File: config.mk
export PLATFORM = ihp-sg13g2
export DESIGN_NAME = ring_seq_ctrl
export DESIGN_NICKNAME = d
export VERILOG_FILES = /design/src/rtl/ring_seq_ctrl.sv
export SDC_FILE = /design/constraint.sdc
export NUM_CORES = 1
export LEC_CHECK = 0
export BUFFER_PORTS_ARGS = -buffer_cell sg13g2_buf_2
export CAP_MARGIN = 20
export CORE_MARGIN = 25
export CORE_UTILIZATION = 40
export CTS_CLUSTER_DIAMETER = 80
export DETAILED_ROUTE_END_ITERATION = 16
export GPL_TIMING_DRIVEN = 0
export SLEW_MARGIN = 20
export SYNTH_ARGS = -nofsm -noshare
export SYNTH_HDL_FRONTEND = slang
export SYNTH_SLANG_ARGS = --single-unit
export TNS_END_PERCENT = 1
File: constraint.sdc
create_clock -name clk_i -period 1.15 [get_ports clk_i]
set_input_delay 0.115 -clock clk_i [delete_from_list [all_inputs] [get_ports clk_i]]
set_output_delay 0.115 -clock clk_i [all_outputs]
set_load 0.05 [all_outputs]
File: src/rtl/ring_seq_ctrl.sv
// Ring-counter sequencing controller: seeds, rotates and reports ring status.
// Define RING_JOHNSON_EN for twisted-ring (Johnson) mode.
module ring_seq_ctrl #(
  parameter int WIDTH = 4,
  parameter int CNT_W = 8
) (
  input  logic             clk_i,
  input  logic             clr_i,
  input  logic             start_i,
  input  logic             stop_i,
  input  logic             hold_i,
  input  logic             dir_i,
  input  logic [CNT_W-1:0] steps_i,
  output logic [WIDTH-1:0] ring_o,
  output logic             busy_o,
  output logic             done_o,
  output logic             wrap_o,
  output logic [CNT_W-1:0] step_cnt_o
);

  typedef enum logic [1:0] {
    IDLE = 2'd0,
    SEED = 2'd1,
    RUN  = 2'd2
  } state_t;

`ifdef RING_JOHNSON_EN
  localparam logic [WIDTH-1:0] SEED_PAT = '0;
`else
  localparam logic [WIDTH-1:0] SEED_PAT = WIDTH'(1);
`endif

  state_t           state_q, state_d;
  logic [WIDTH-1:0] ring_q, ring_d;
  logic [CNT_W-1:0] cnt_q, cnt_d;
  logic [CNT_W-1:0] steps_q, steps_d;
  logic             dir_q, dir_d;
  logic             done_q, done_d;
  logic             wrap_q, wrap_d;
  logic [WIDTH-1:0] rot;
  logic [CNT_W-1:0] cnt_inc;

  always_comb begin
    rot = ring_q;
`ifdef RING_JOHNSON_EN
    if (dir_q) rot = {~ring_q[0], ring_q[WIDTH-1:1]};
    else       rot = {ring_q[WIDTH-2:0], ~ring_q[WIDTH-1]};
`else
    if (dir_q) rot = {ring_q[0], ring_q[WIDTH-1:1]};
    else       rot = {ring_q[WIDTH-2:0], ring_q[WIDTH-1]};
`endif
  end

  assign cnt_inc = cnt_q + CNT_W'(1);

  always_comb begin
    state_d = state_q;
    ring_d  = ring_q;
    cnt_d   = cnt_q;
    steps_d = steps_q;
    dir_d   = dir_q;
    done_d  = 1'b0;
    wrap_d  = 1'b0;
    unique case (state_q)
      IDLE: begin
        if (start_i && !stop_i) begin
          dir_d   = dir_i;
          steps_d = steps_i;
          state_d = SEED;
        end
      end
      SEED: begin
        if (stop_i) begin
          state_d = IDLE;
        end else begin
          ring_d  = SEED_PAT;
          cnt_d   = '0;
          state_d = RUN;
        end
      end
      RUN: begin
        if (stop_i) begin
          state_d = IDLE;
        end else if (!hold_i) begin
          ring_d = rot;
          cnt_d  = cnt_inc;
          wrap_d = (rot == SEED_PAT);
          // steps of zero means free-run: never completes
          if (steps_q != '0 && cnt_inc == steps_q) begin
            done_d  = 1'b1;
            state_d = IDLE;
          end
        end
      end
      default: state_d = IDLE;
    endcase
  end

  always_ff @(posedge clk_i or posedge clr_i) begin
    if (clr_i) begin
      state_q <= IDLE;
      ring_q  <= '0;
      cnt_q   <= '0;
      steps_q <= '0;
      dir_q   <= 1'b0;
      done_q  <= 1'b0;
      wrap_q  <= 1'b0;
    end else begin
      state_q <= state_d;
      ring_q  <= ring_d;
      cnt_q   <= cnt_d;
      steps_q <= steps_d;
      dir_q   <= dir_d;
      done_q  <= done_d;
      wrap_q  <= wrap_d;
    end
  end

  assign ring_o     = ring_q;
  assign busy_o     = (state_q != IDLE);
  assign done_o     = done_q;
  assign wrap_o     = wrap_q;
  assign step_cnt_o = cnt_q;

endmodule
==> flow_metrics.py <==
metrics = {
    "outcome": {
        "outcome": "complete, no violations",
    },
    "min_path": {
        "hp-class": "in -> reg",
        "hold_depth": 2,
        "min_to": "state_q[1]$_DFFE_PP0P_",
        "hp-start": "stop_i",
    },
    "drt": {
        "drt_iter0_drc": 68,
        "drc": 0,
        "route.metal4.wl_um": 78,
        "metal2_length_um": 2791,
        "vias_per_cell": 6.205,
        "first_pass_iters": 4,
        "ant_nets": 0,
        "avgRoutedWirePerCell_um": 26.08,
        "via_count": 1241,
        "wl_metal3_um": 2346,
        "drt-total-wl_um": 5216,
    },
    "timing": {
        "drv_fanout": 0,
        "finalHoldViolations": 0,
        "maxSlewHeadroom_pct": 90.24,
        "grt_setup_unrepaired": "true",
        "finalClockSkew_ps": 4.903,
        "fmax_ghz": 0.8958,
        "slew_viol_final": 0,
        "timing.final.crit_share_pct": 97.07,
        "period_needed_ps": 1116,
        "setup_viol": 0,
        "worst_pin_slew_ps": 244.8,
        "fin_tns_setup_ps": 0,
    },
    "final_layout": {
        "num-nets-final": 213,
        "final_common_cell": "buf_2",
        "synthToLayoutAreaGrowth_pct": 20.50,
        "layout_common_cells": "buf_2, buf_1, dfrbpq_1",
        "fillers": 357,
        "fin_util_pct": 51.30,
        "n_antenna_cell": 0,
        "drive_gt1_share_pct": 25.50,
    },
    "pwr": {
        "power.density_mw_per_mm2": 700.5,
        "vdd_drop_max_uv": 3080,
        "leakage_nw": 195.4,
    },
    "global_routing": {
        "grt_usage_pct": 4.278,
        "grt.overflow.total": 0,
        "grt_pass1_wl_um": 8143,
        "antenna_found_initial": 0,
        "grt_pass1_vias": 1267,
        "grt_max_degree": 9,
    },
    "clock_network": {
        "cts_buffer_depth": 2,
        "htree_num_levels": 2,
        "clk_latency_ps": 200,
        "cts.clk_slew.worst_paths_ps": 50,
        "cts-root-buf": "buf_4",
        "tritoncts": "done",
        "cts_hold_buf": 0,
        "numCtsBuffers": 5,
        "cts_sinks": 25,
    },
    "critical_path": {
        "critPathKind": "reg -> reg",
        "reg2reg_from": "step_cnt_o[2]$_DFFE_PP0P_",
        "critPathMaxFanout": 5,
        "r2r_setup_slack_ps": 30,
        "r2r_cells": 5,
        "startpoint_type": "register",
        "critPathLaunch": "step_cnt_o[2]$_DFFE_PP0P_",
        "r2r-end": "done_o$_DFF_PP0_",
        "end_kind": "register",
        "required_ps": 1230,
        "cp_data_arrival_time_ps": 1200,
    },
    "job": {
        "max_cap_viol_count": 0,
    },
    "floorplan": {
        "ioPinCount": 29,
        "placementRows": 20,
        "die_x_um": 129.8,
        "taps": 0,
        "start_util_pct": 42.58,
        "die_y_um": 129.8,
        "die_area_mm2": 0.01686,
        "fp.coreArea_mm2": 0.005988,
    },
    "placement": {
        "dp_hpwl_um": 3957,
        "gp_congestion": 0.4871,
        "port_buffers": 28,
    },
    "logic_synthesis": {
        "seq_area_frac_synth_pct": 48.05,
        "ys_ff_latch": 25,
        "postSynthCellCount": 145,
        "synth_top_area_share_pct": 48.05,
        "syn_area_per_cell_um2": 17.58,
        "synth-main-ff-cell": "dfrbpq_1",
        "synth_cell_types": 28,
        "synth_top_area_cell": "dfrbpq_1",
        "syn_nets": 159,
        "yosys-top-cells-area": "dfrbpq_1, mux2_1, o21ai_1",
        "syn_area_mm2": 0.002549,
        "synth_warnings": 1,
    },
}
## worst max-delay path, stage by stage, from the launching register on
cell,delay (ps)
dfrbpq_2,210
and3_2,170
and3_2,170
mux2_1,180
a221oi_1,150
and2_1,110
## power breakdown
| part | switching [mW] | total (mW) | internal, mW |
|---|---|---|---|
| registers | 0.0709 | 1.38 | 1.31 |
| logic | 0.212 | 0.404 | 0.193 |
| clock network | 0.200 | 0.369 | 0.169 |
| total | 0.483 | 2.15 | 1.67 |
## sequential cells by signal, indices dropped and copies added (netlist names)
register and flops:
dir_q 1, done_o 1, ring_o 4, state_q 2, step_cnt_o 8, steps_q 8, wrap_o 1
## Yosys cell counts, drive strengths merged (3+ instances only)
library cell and n:
dfrbpq 25, a22oi 4, buf 8, nor3 6, nand2b 11, nor2 5
inv 7, mux2 13, nor4 5, nand2 5, o21ai 13, a21oi 8
a21o 4, xnor2 4, a221oi 3, nand3b 3, nand3 6, nor2b 3
## what timing repair did
action / 4_1_cts / 5_1_grt
pin swaps: 5 / 6
resized for setup: 15 / 12
endpoints found under the setup margin: 13 / 21
setup buffers: 6 / 6
## final cells by class
class / count / area (um^2) / area share [%]
Sequential cell: 25 / 1237 / 40.28
Multi-Input combinational cell: 105 / 1190 / 38.75
Timing Repair Buffer: 51 / 471.7 / 15.36
Clock buffer: 5 / 72.58 / 2.363
Buffer: 4 / 45.36 / 1.477
Inverter: 7 / 38.10 / 1.240
Clock inverter: 3 / 16.33 / 0.5316
## metal layers
layer	global-route usage, %	part of all wire (%)	up-vias
Metal5	0	0	-
Metal1	-	-	647
Metal3	6.821	45	21
Metal4	0	1.5	0
Metal2	10.71	54	573
## kinds of logic after synthesis
| family | share of synthesized area (%) |
|---|---|
| buf+inv | 5.694 |
| xor+xnor | 3.417 |
| mux | 9.324 |
| simple gates | 20.64 |
| flops | 48.05 |
| compound gates | 12.88 |
## per-stage QoR
step	hold WS (ps)	area, um^2	power, mW	std cells	worst slack (ps)
6_report	67.99	3072	2.152	200	33.68
2_1_floorplan	170.8	2558	1.671	145	-152.5
3_5_place_dp	266.1	2914	1.791	187	-460.0
3_3_place_gp	277.0	2812	1.759	173	-109.5
4_1_cts	68.95	3070	2.166	199	-136.1
5_1_grt	66.49	3072	2.242	200	-53.67
## how the worst max path moves through the flow
stage | end | depth (start not counted) | slack [ps]
after floorplan | state_q[1]$_DFFE_PP0P_ | 8 | -150
after global placement | state_q[1]$_DFFE_PP0P_ | 8 | -110
after detailed placement | state_q[1]$_DFFE_PP0P_ | 10 | -460
after CTS | state_q[1]$_DFFE_PP0P_ | 8 | -140
after global routing | state_q[1]$_DFFE_PP0P_ | 5 | -50
final | done_o$_DFF_PP0_ | 5 | 30
Power figures use the tool's default switching activity.
